`src/rtl/core_pkg.sv`:
```
// Shared types for the MEM/WB pipeline register.
//   load_type_e : 3-bit load encodings carried down from decode
//   mwb_state_e : MEM/WB response-wait FSM states
//   wb_ctrl_t   : control half of the WB bundle; BUBBLE is its cleared value
package core_pkg;

  typedef enum logic [2:0] {
    LdNone = 3'b000,
    LdB    = 3'b001,
    LdH    = 3'b010,
    LdW    = 3'b011,
    LdBu   = 3'b100,
    LdHu   = 3'b101,
    LdWu   = 3'b110,
    LdD    = 3'b111
  } load_type_e;

  typedef enum logic [1:0] {
    IDLE    = 2'd0,
    WAIT    = 2'd1,
    DISCARD = 2'd2
  } mwb_state_e;

  typedef struct packed {
    logic valid;
    logic wb_en;
    logic misalign;
  } wb_ctrl_t;

  localparam wb_ctrl_t BUBBLE = '{valid: 1'b0, wb_en: 1'b0, misalign: 1'b0};

endpackage

```
`src/rtl/load_align_ext.sv`:
```
// Combinational load aligner / extender.
//   is_load  : load type (core_pkg::load_type_e encoding)
//   off      : byte offset of the load address within the XLEN word
//   rdata    : naturally aligned data-memory read word
//   data     : shifted and sign/zero-extended result, 0 when misaligned
//   misalign : access is not naturally aligned (or LD on a 32-bit core)
module load_align_ext
  import core_pkg::*;
#(
  parameter int unsigned XLEN = 32,
  localparam int unsigned OFF_W = $clog2(XLEN / 8)
) (
  input  logic [2:0]       is_load,
  input  logic [OFF_W-1:0] off,
  input  logic [XLEN-1:0]  rdata,
  output logic [XLEN-1:0]  data,
  output logic             misalign
);

  logic [XLEN-1:0] raw;
  logic [2:0]      off3;

  assign raw  = rdata >> {off, 3'b000};
  assign off3 = 3'(off);

  always_comb begin
    data     = '0;
    misalign = 1'b0;
    unique case (load_type_e'(is_load))
      LdNone: data = '0;
      LdB:    data = XLEN'($signed(raw[7:0]));
      LdBu:   data = XLEN'(raw[7:0]);
      LdH: begin
        misalign = off3[0];
        data     = XLEN'($signed(raw[15:0]));
      end
      LdHu: begin
        misalign = off3[0];
        data     = XLEN'(raw[15:0]);
      end
      LdW: begin
        misalign = (off3[1:0] != 2'b00);
        data     = XLEN'($signed(raw[31:0]));
      end
      LdWu: begin
        misalign = (off3[1:0] != 2'b00);
        // On a 32-bit core LWU is not a distinct op and acts as LW.
        if (XLEN == 32) data = XLEN'($signed(raw[31:0]));
        else            data = XLEN'(raw[31:0]);
      end
      LdD: begin
        if (XLEN == 64) begin
          misalign = (off3 != 3'b000);
          data     = raw;
        end else begin
          misalign = 1'b1;
        end
      end
      default: data = '0;
    endcase
    if (misalign) data = '0;
  end

endmodule

```
`src/rtl/mem_wb_pipe.sv`:
```
// MEM/WB pipeline register with load alignment and variable-latency memory wait.
//   clk, rst                 : clock, async active-high reset
//   valid_mem .. alu_out_mem : MEM-stage instruction bundle
//   dm_rsp_valid, dm_rdata   : data-memory read response
//   stall_i, flush_i         : hazard-unit freeze / squash
//   mem_stall_o              : combinational freeze request for IF..MEM
//   valid_wb .. misalign_wb  : registered WB bundle (wb_data_wb is also the forwarding source)
module mem_wb_pipe
  import core_pkg::*;
#(
  parameter int unsigned XLEN   = 32,
  parameter int unsigned REG_AW = 5,
  localparam int unsigned OFF_W = $clog2(XLEN / 8)
) (
  input  logic              clk,
  input  logic              rst,
  input  logic              valid_mem,
  input  logic              wb_en_mem,
  input  logic [2:0]        is_load_mem,
  input  logic [REG_AW-1:0] rd_addr_mem,
  input  logic [XLEN-1:0]   alu_out_mem,
  input  logic              dm_rsp_valid,
  input  logic [XLEN-1:0]   dm_rdata,
  input  logic              stall_i,
  input  logic              flush_i,
  output logic              mem_stall_o,
  output logic              valid_wb,
  output logic              wb_en_wb,
  output logic [REG_AW-1:0] rd_addr_wb,
  output logic [XLEN-1:0]   wb_data_wb,
  output logic              misalign_wb
);

  mwb_state_e        state_q, state_d;
  wb_ctrl_t          ctrl_q, ctrl_d, cap_ctrl;
  logic [REG_AW-1:0] rd_q, rd_d, cap_rd;
  logic [XLEN-1:0]   data_q, data_d, cap_data;
  logic [XLEN-1:0]   al_data;
  logic              al_mis;
  logic              load_op;
  logic              upd;
  logic              stall_req;

  load_align_ext #(
    .XLEN(XLEN)
  ) u_align (
    .is_load (is_load_mem),
    .off     (alu_out_mem[OFF_W-1:0]),
    .rdata   (dm_rdata),
    .data    (al_data),
    .misalign(al_mis)
  );

  assign load_op = (is_load_mem != LdNone);

  // What the WB registers take when the MEM-stage instruction completes.
  always_comb begin
    cap_ctrl.valid    = valid_mem;
    cap_ctrl.misalign = valid_mem & load_op & al_mis;
    cap_ctrl.wb_en    = valid_mem & wb_en_mem & (rd_addr_mem != '0) & ~(load_op & al_mis);
    cap_rd            = valid_mem ? rd_addr_mem : '0;
    if (!valid_mem)   cap_data = '0;
    else if (load_op) cap_data = al_data;
    else              cap_data = alu_out_mem;
  end

  always_comb begin
    state_d   = state_q;
    upd       = 1'b1;
    ctrl_d    = BUBBLE;
    rd_d      = '0;
    data_d    = '0;
    stall_req = 1'b0;
    unique case (state_q)
      IDLE: begin
        if (flush_i) begin
          state_d = IDLE;
        end else if (stall_i) begin
          upd = 1'b0;
        end else if (valid_mem && load_op && !dm_rsp_valid) begin
          stall_req = 1'b1;
          state_d   = WAIT;
        end else begin
          ctrl_d = cap_ctrl;
          rd_d   = cap_rd;
          data_d = cap_data;
        end
      end
      WAIT: begin
        stall_req = ~dm_rsp_valid;
        if (flush_i) begin
          // A response arriving with the flush is simply dropped; nothing left in flight.
          state_d = dm_rsp_valid ? IDLE : DISCARD;
        end else if (dm_rsp_valid) begin
          ctrl_d  = cap_ctrl;
          rd_d    = cap_rd;
          data_d  = cap_data;
          state_d = IDLE;
        end
      end
      DISCARD: begin
        // Hold upstream through the orphan response so it cannot be taken
        // as the reply to a younger load.
        stall_req = 1'b1;
        if (dm_rsp_valid) state_d = IDLE;
      end
      default: state_d = IDLE;
    endcase
  end

  assign mem_stall_o = stall_req & ~rst;

  always_ff @(posedge clk or posedge rst) begin
    if (rst) begin
      state_q <= IDLE;
      ctrl_q  <= BUBBLE;
      rd_q    <= '0;
      data_q  <= '0;
    end else begin
      state_q <= state_d;
      if (upd) begin
        ctrl_q <= ctrl_d;
        rd_q   <= rd_d;
        data_q <= data_d;
      end
    end
  end

  assign valid_wb    = ctrl_q.valid;
  assign wb_en_wb    = ctrl_q.wb_en;
  assign misalign_wb = ctrl_q.misalign;
  assign rd_addr_wb  = rd_q;
  assign wb_data_wb  = data_q;

endmodule

```
`config.mk`:
```
export PLATFORM = ihp-sg13g2
export DESIGN_NAME = mem_wb_pipe
export DESIGN_NICKNAME = d
export VERILOG_FILES = /design/src/rtl/core_pkg.sv /design/src/rtl/load_align_ext.sv /design/src/rtl/mem_wb_pipe.sv
export SDC_FILE = /design/constraint.sdc
export NUM_CORES = 1
export LEC_CHECK = 0
export BUFFER_PORTS_ARGS = -buffer_cell sg13g2_buf_2
export CAP_MARGIN = 20
export CORE_MARGIN = 18
export CORE_UTILIZATION = 51
export CTS_BUF_LIST = sg13g2_buf_4
export CTS_CLUSTER_DIAMETER = 40
export DETAILED_ROUTE_END_ITERATION = 10
export PLACE_DENSITY = 0.89
export SYNTH_ARGS = -nofsm -noshare
export SYNTH_HDL_FRONTEND = slang
export SYNTH_SLANG_ARGS = --single-unit
```
`constraint.sdc`:
```
create_clock -name clk -period 1.8 [get_ports clk]
set_input_delay 0.27 -clock clk [delete_from_list [all_inputs] [get_ports clk]]
set_output_delay 0.27 -clock clk [all_outputs]
set_load 0.01 [all_outputs]
```
* Word-level counts from Yosys, hierarchy flattened
Index checks and enable logic that the tools add are counted.
Widths: inputs -> output; s select.
** Cells by class
- Equal/unequal tests :: 11
- Shift operators :: 1
- Multiplexer cells :: 38
- Bitwise logic cells :: 10
- Reductions and logical operators :: 10
** Operators with widths (count)
- $mux 32 :: 8
- $pmux 32 s5 :: 1
- $pmux 32 s2 :: 1
- $shr 32x5->32 :: 1
- $mux 5 :: 6
- $mux 3 :: 5
- $eq 3x3->1 const B :: 4
- $mux 2 :: 6
- $pmux 5 s2 :: 1
- $and 1x1->1 :: 7
- $eq 3x2->1 const B :: 2
- $mux 1 :: 6
- $ne 3x3->1 const B :: 2
- $pmux 1 s3 :: 2
- $pmux 2 s3 :: 1
- $pmux 3 s2 :: 1
- $reduce_bool 5->1 :: 1
- $reduce_or 2->1 :: 2
- $eq 3x1->1 const B :: 1
- $not 1->1 :: 3
- $reduce_bool 3->1 :: 1
- $eq 2x1->1 const B :: 1
- $eq 2x2->1 const B :: 1
- $logic_and 1x1->1 :: 2
- 4 further kinds :: 4
** Word-level totals
- Register bits :: 42
- Output and inout port bits :: 41
- Word-level logic and storage cells :: 76

* Logic depth before layout (Yosys ltp)
Gate-level depths: netlist (run 1).
- Depth after elaboration :: 10
- Gate-level depth with buffers :: 11
- Mapped depth without buffers :: 5

* By module
A second synthesis (run 1) with hierarchy kept.
** Second synthesis, totals
- Cell total of the unflattened synthesis :: 374
- Area total of the unflattened synthesis :: 5276.0 um2
** Modules (own cells, without submodules)
- mem_wb_pipe :: instances 1, cells each 233, area an instance 3674.2 um2, seq. area each 2057.5 um2
- load_align_ext :: instances 1, cells each 141, area an instance 1601.9 um2, seq. area each 0.0 um2

* Worst setup path before layout (run 1)
No wires, ideal clock.
- Kind :: input to register
- Start :: input port is_load_mem[0]
- End :: register data_q[27] (netlist: wb_data_wb[27])
- Data arrival time :: 1285 ps
- Required time :: 1679 ps
- Slack :: 394 ps
- Cell stages on the path :: 11
- Path buffers :: 6
- Cells stage by stage :: buf_8 or3_1 buf_4 and3_1 buf_4 or3_1 buf_8 or2_1 buf_8 buf_16 nand3_1
** On the way
- Word-level cells in the longest chain between the ends :: 10
- Elaborated cells between the ends (all ways) :: 23
- Those cells by class :: eq/ne (7); mux (11); reduce/logical (5)
** Ends and longest elaborated chain
- start: declaration :: RTL line mem_wb_pipe.sv:19 : input logic [2:0] is_load_mem,
- $eq 3x2->1 or $eq 3x3->1 (tied branches) :: RTL line load_align_ext.sv:29 : unique case (load_type_e'(is_load))
- $reduce_or 2->1 (no source line)
- $pmux 32 s5 or $pmux 1 s3 (tied branches) :: RTL line load_align_ext.sv:29
- $mux 32 :: RTL line load_align_ext.sv:61 : if (misalign) data = '0;
- $mux 32 :: RTL line mem_wb_pipe.sv:63 : else if (load_op) cap_data = al_data;
- $mux 32 :: RTL line mem_wb_pipe.sv:62 : if (!valid_mem) cap_data = '0;
- $mux 32 :: RTL line mem_wb_pipe.sv:80 : end else if (valid_mem && load_op && !dm_rsp_valid) begin
- $mux 32 :: RTL line mem_wb_pipe.sv:78 : end else if (stall_i) begin
- $mux 32 :: RTL line mem_wb_pipe.sv:76 : if (flush_i) begin
- $pmux 32 s2 * :: RTL line mem_wb_pipe.sv:74 : unique case (state_q)
- end signal: assignment :: RTL line mem_wb_pipe.sv:124 : data_q <= data_d;
- end: declaration :: RTL line mem_wb_pipe.sv:37 : logic [XLEN-1:0] data_q, data_d, cap_data;
Every way passes the cells marked *; elsewhere a longest branch is shown, timed or not.
A chain may end at the register's enable or synchronous reset.

* Final worst setup path (run 1)
- Start :: register state_q[0]
- End :: register data_q[27] (netlist: wb_data_wb[27])
** On the way
- Word-level cells in the longest chain between the ends :: 2
- Elaborated cells between the ends (all ways) :: 4
- Those cells by class :: eq/ne (1); mux (2); reduce/logical (1)
** Ends and longest elaborated chain
- start: declaration :: RTL line mem_wb_pipe.sv:34 : mwb_state_e state_q, state_d;
- start signal: assignment :: RTL line mem_wb_pipe.sv:120 : state_q <= state_d;
- $eq 2x1->1 or $logic_not 2->1 (tied branches) :: RTL line mem_wb_pipe.sv:74
- $pmux 32 s2 or $mux 1 (tied branches) :: RTL line mem_wb_pipe.sv:74
Several ways; a longest one is shown, not always the timed one.

==> flow_summary.ini, run 1 <==
[detailed_routing]
vias = 2812
metal4_wirelength_um = 606
drc = 0
drt_iter0_markers = 226
routed_wl_um = 12200
drt-metal2-wl_um = 6280
viasPerCell = 6.18
drtAntennaViolNets = 0
wl_per_cell_um = 26.8
dr.pass1.iters = 4
metal3_length_um = 5320

[sta]
slew_headroom_pct = 85.5
finClkSkew_ps = 3.15
final_max_slew_viol_count = 0
max_freq_mhz = 658
setup_viol = 0
finalCritPeriodShare_pct = 84.4
finalSetupTns_ps = 0
drv_fanout = 0
holdWs_ps = 177
tightestPinTransition_ps = 364
hold_viol_final = 0
rsz0062_at_grt = no
fin_crit_ps = 1520

[floorplan]
ios = 120
die_y_um = 132
core_area_um2 = 9030
die_w_um = 132
nWellTaps = 0
rows = 25
die_area_um2 = 17500
start_util_pct = 52.2

[min_path]
hp-class = input pin to flip-flop

[grt]
grt_max_degree = 9
first_global_vias = 2826
grt_overflow = 0
grt_pass1_wl_um = 18500
grtUsageTotal_pct = 9.53
antenna_found_initial = 0

[synthesis]
syn_area_um2 = 4710
ys.flop_type = dfrbpq_1
yosysTopAreaCell = dfrbpq_1
ys_top_cells_by_count = dfrbpq_1 (42), nand3_1 (38), a22oi_1 (36)
ys_ff_latch = 42
ys_top_cells_by_area = dfrbpq_1 (44%), a22oi_1 (8.3%), nand3_1 (7.3%)
synth.most_common_cell = dfrbpq_1
ys_types = 29
synth_top_cell_area_share_pct = 43.7
ys_seq_area_share_pct = 43.7
syn-num-nets = 386
synth.avg_cell_area_um2 = 15.3
synth_cells = 307
ys_warn_count = 1

[worst_setup_path]
path_buf_inv = 2
cp_max_fo = 8
arrival_ps = 1630
end_kind = flip-flop
cp_common_cell = buf_1
cp.required_ps = 1910
path_cells = nand2b_1 > nand4_1 > nor2_1 > buf_1 > buf_1 > a22oi_1 > nand3_1
max_stage_delay_ps = 270
critPathLaunchType = flip-flop
slowest_stage = nand4_1
critical_path.top_delay_family = simple AND/OR/NAND/NOR gates
path_class = flip-flop to flip-flop

[cts]
clk_latency_ps = 230
hold_buffers = 0
cts.sinks = 42
clk_pin_slew_ps = 40
cts_root_buffer = buf_4
cts_buffers = 9
postCtsSetupRepairBufs = 0
htree_levels = 3
cts_tree = built
cts_resized = 0
cts_max_path_buffers = 2

[finish]
fillCellCount = 475
diodes = 0
layout-drive-gt1-share_pct = 30.1
area_delta_synth_final_pct = 25.6
nets = 530
final_area_um2 = 5920
final_core_util_pct = 65.5

[run_status]
status = completed

[power]
pwr_density_cell_nw_per_um2 = 334
irDropWorstVdd_v = 0.00618
power_w = 0.00198
p_leak_nw = 227

[run]
drv_cap = 0

[placement]
placed_area_um2 = 5750
port-buffer-count = 119
dpl.hpwl_um = 10300
gp_congestion = 0.551
[worst paths after layout]
path                                        to         start  slack [ps]  cells past startpoint
worst max-delay path            wb_data_wb[27]    state_q[0]         280                      7
worst min-delay path                state_q[1]  dm_rsp_valid         180                      2
worst max register to register  wb_data_wb[27]    state_q[0]         280                      7
worst min register to register        wb_en_wb      wb_en_wb         290                      2
max in group asynchronous       wb_data_wb[21]           rst         960                      4
min in group asynchronous        rd_addr_wb[1]           rst         370                      2
[per-stage QoR]
stage | worst slack, ps | cells
floorplan | 394 | 307
global placement | 246 | 440
detailed placement | 178 | 440
CTS | 300 | 455
global route | 125 | 455
finish | 281 | 455
[state kept, by name, indices dropped and copies added, names as in the netlist]
register / count
misalign_wb: 1
rd_addr_wb: 5
state_q: 2
valid_wb: 1
wb_data_wb: 32
wb_en_wb: 1
[placed cells by master, fill, tap and decap left out]
cell type,synthesis,layout
or3_1,2,2
nand2_2,1,1
nor3_1,8,8
xnor2_1,2,2
nand2b_1,5,5
a22oi_1,36,36
a221oi_1,1,1
nand2_1,25,25
mux4_1,1,1
mux2_1,10,10
or4_1,2,2
buf_2,4,125
nand3_1,38,38
inv_1,13,19
o21ai_1,30,30
buf_4,2,10
a21o_1,2,2
a21oi_1,26,26
nand4_1,1,1
and3_1,3,3
nand3b_1,1,1
buf_1,13,33
nor2b_1,18,18
or2_1,2,2
nor2_1,11,11
dfrbpq_1,42,42
nor3_2,1,1
[cells by family after synthesis]
family | count (synthesis) | synth area share [%]
compound gates | 95 | 19.9
xor+xnor | 2 | 0.616
buf+inv | 39 | 8.86
flops | 42 | 43.7
mux | 11 | 4.66
simple gates | 118 | 22.3
[routing by layer]
| layer | GRT usage, % | share of wire [%] |
|---|---|---|
| Metal5 | 0 | 0 |
| Metal4 | 0.354 | 5.0 |
| Metal3 | 14.4 | 44 |
| Metal2 | 24.8 | 51 |
[power by group]
group	total [W]	switching, W	internal (W)
Sequential	0.00130	0.00000918	0.00129
Clock	0.000407	0.000213	0.000194
Combinational	0.000266	0.000143	0.000123
[cell type report]
class	instances	area, um^2	share of cell area, %
multi-input cells	226	2240	37.8
inverters	13	70.8	1.20
repair buffers	159	1390	23.5
flip-flops and latches	42	2060	34.8
clock inverters	6	32.7	0.552
clock buffers	9	131	2.21
No activity file was read; power rests on OpenSTA's default activity.
==> run 2, diff against run 1 <==
==> constraint.sdc (replaced) <==
create_clock -name clk -period 1.5 [get_ports clk]
set_input_delay 0.225 -clock clk [delete_from_list [all_inputs] [get_ports clk]]
set_output_delay 0.225 -clock clk [all_outputs]
set_load 0.01 [all_outputs]
==> run 2 against run 1 <==
Total power rose by 22%. Final cell count rose by 1.5%. Routed wire length rose by 3.4%. Global-route usage rose by 0.46 points. Largest power group unchanged.
==> flow_summary.ini, run 2 (same netlist as run 1, synthesis figures left out) <==
[grt]
first_global_vias = 2838
grtUsageTotal_pct = 9.99
grt_pass1_wl_um = 19200
grt_max_degree = 9
antenna_found_initial = 0
grt_overflow = 0

[detailed_routing]
vias = 2895
drtAntennaViolNets = 0
wl_per_cell_um = 27.3
drc = 0
dr.pass1.iters = 5
routed_wl_um = 12600
drt_iter0_markers = 197
viasPerCell = 6.27

[sta]
max_freq_mhz = 708
final_max_slew_viol_count = 0
finalCritPeriodShare_pct = 94.2
fin_crit_ps = 1410
hold_viol_final = 0
setup_viol = 0
setup_slack_ps = 87.6
rsz0062_at_grt = yes
slew_headroom_pct = 86.2
finClkSkew_ps = 7.63
drv_fanout = 0
tightestPinTransition_ps = 346
holdWs_ps = 135

[worst_setup_path]
cp_max_fo = 8
cp.required_ps = 1610
path_class = flip-flop to flip-flop
cp_common_cell = buf_1
max_stage_delay_ps = 270
critPathLaunchType = flip-flop
path_cells = nand2b_1 > nand4_1 > buf_1 > nor3_2 > buf_1 > nand3b_1 > nand3_1
arrival_ps = 1530
end_kind = flip-flop
slowest_stage = nor3_2

[finish]
layout-drive-gt1-share_pct = 30.7
area_delta_synth_final_pct = 28.7
diodes = 0
final_common_cell = buf_2
final_cell_mix = buf_2 (123), dfrbpq_1 (42), nand3_1 (38)
nets = 537
final_core_util_pct = 67.2
largest_register_ff_count = 32

[floorplan]
nWellTaps = 0
die_area_um2 = 17500
ios = 120
die_w_um = 132
core_area_um2 = 9030
start_util_pct = 52.2
rows = 25
die_y_um = 132

[power]
p_sw_w = 0.000457
pwr-share-comb_pct = 14.1
clockPowerShare_pct = 20.8
seqPwrFrac_pct = 65.0
p_leak_nw = 227
power_w = 0.00240
irDropWorstVdd_v = 0.00243
p_int_w = 0.00195
pwr_density_cell_nw_per_um2 = 396
power.share.switching_pct = 19.0

[cts]
cts_buffers = 9
cts_tree = built
cts_root_buffer = buf_4
clk_pin_slew_ps = 50
cts_max_path_buffers = 2
clk_latency_ps = 240
cts.sinks = 42
hold_buffers = 0
htree_levels = 3

[placement]
port-buffer-count = 119
place_ws_ps = 67.3
dpl.hpwl_um = 10700
gp_congestion = 0.552

[min_path]
hp-class = input pin to flip-flop

[run]
drv_cap = 0

[run_status]
status = completed
run 2: area by class of cell:
class / count / area (um^2)
inverter: 13 / 70.8
multi-input combinational: 226 / 2240
clock buffer: 9 / 131
sequential: 42 / 2060
clock inverter: 6 / 32.7
timing repair buffer: 166 / 1530
fill: 451 / 2960
run 2: what timing repair did:
action,4_1_cts,5_1_grt
setup buffers,0,0
endpoints found under the setup margin,0,7
resized for setup,0,1
run 2: critical path: cells and delay by family, from the launching register on:
family        cells  cell delay [ps]
simple gates      5              710
flops             1              240
buf+inv           2              340
run 2: worst paths after layout:
| check | endpoint | slack, ps | cells past startpoint | from |
|---|---|---|---|---|
| min in group asynchronous | wb_data_wb[31] | 360 | 2 | rst |
| setup reg to reg | wb_data_wb[17] | 90 | 7 | state_q[0] |
| hold reg to reg | wb_en_wb | 290 | 2 | wb_en_wb |
| max in group asynchronous | wb_data_wb[0] | 830 | 4 | rst |
| setup / recovery | wb_data_wb[17] | 90 | 7 | state_q[0] |
| hold / removal | state_q[1] | 130 | 2 | dm_rsp_valid |
run 2: power groups by stage:
stage	Clock [W]	Sequential (W)	Combinational, W
6_report	0.000500	0.00156	0.000340
5_1_grt	0.000557	0.00156	0.000370
4_1_cts	0.000507	0.00156	0.000336
3_5_place_dp	0	0.00158	0.000335
3_3_place_gp	0	0.00158	0.000322
2_1_floorplan	0	0.00159	0.000173
run 2: through the flow:
stage / area (um^2) / TNS (ps) / cells
floorplan: 4710 / 0 / 307
global placement: 5900 / 0 / 447
detailed placement: 5900 / 0 / 447
CTS: 6060 / 0 / 462
global route: 6070 / -9.44 / 462
finish: 6070 / 0 / 462
run 2: per-layer routing:
layer   part of all wire (%)  wire length, um  global-route usage [%]  vias to the layer above
Metal5                 0.032                4                       0                        -
Metal4                   6.5              820                   0.408                        2
Metal3                    43             5380                    14.9                      141
Metal2                    51             6410                    26.2                     1311
Metal1                     -                -                       -                     1441
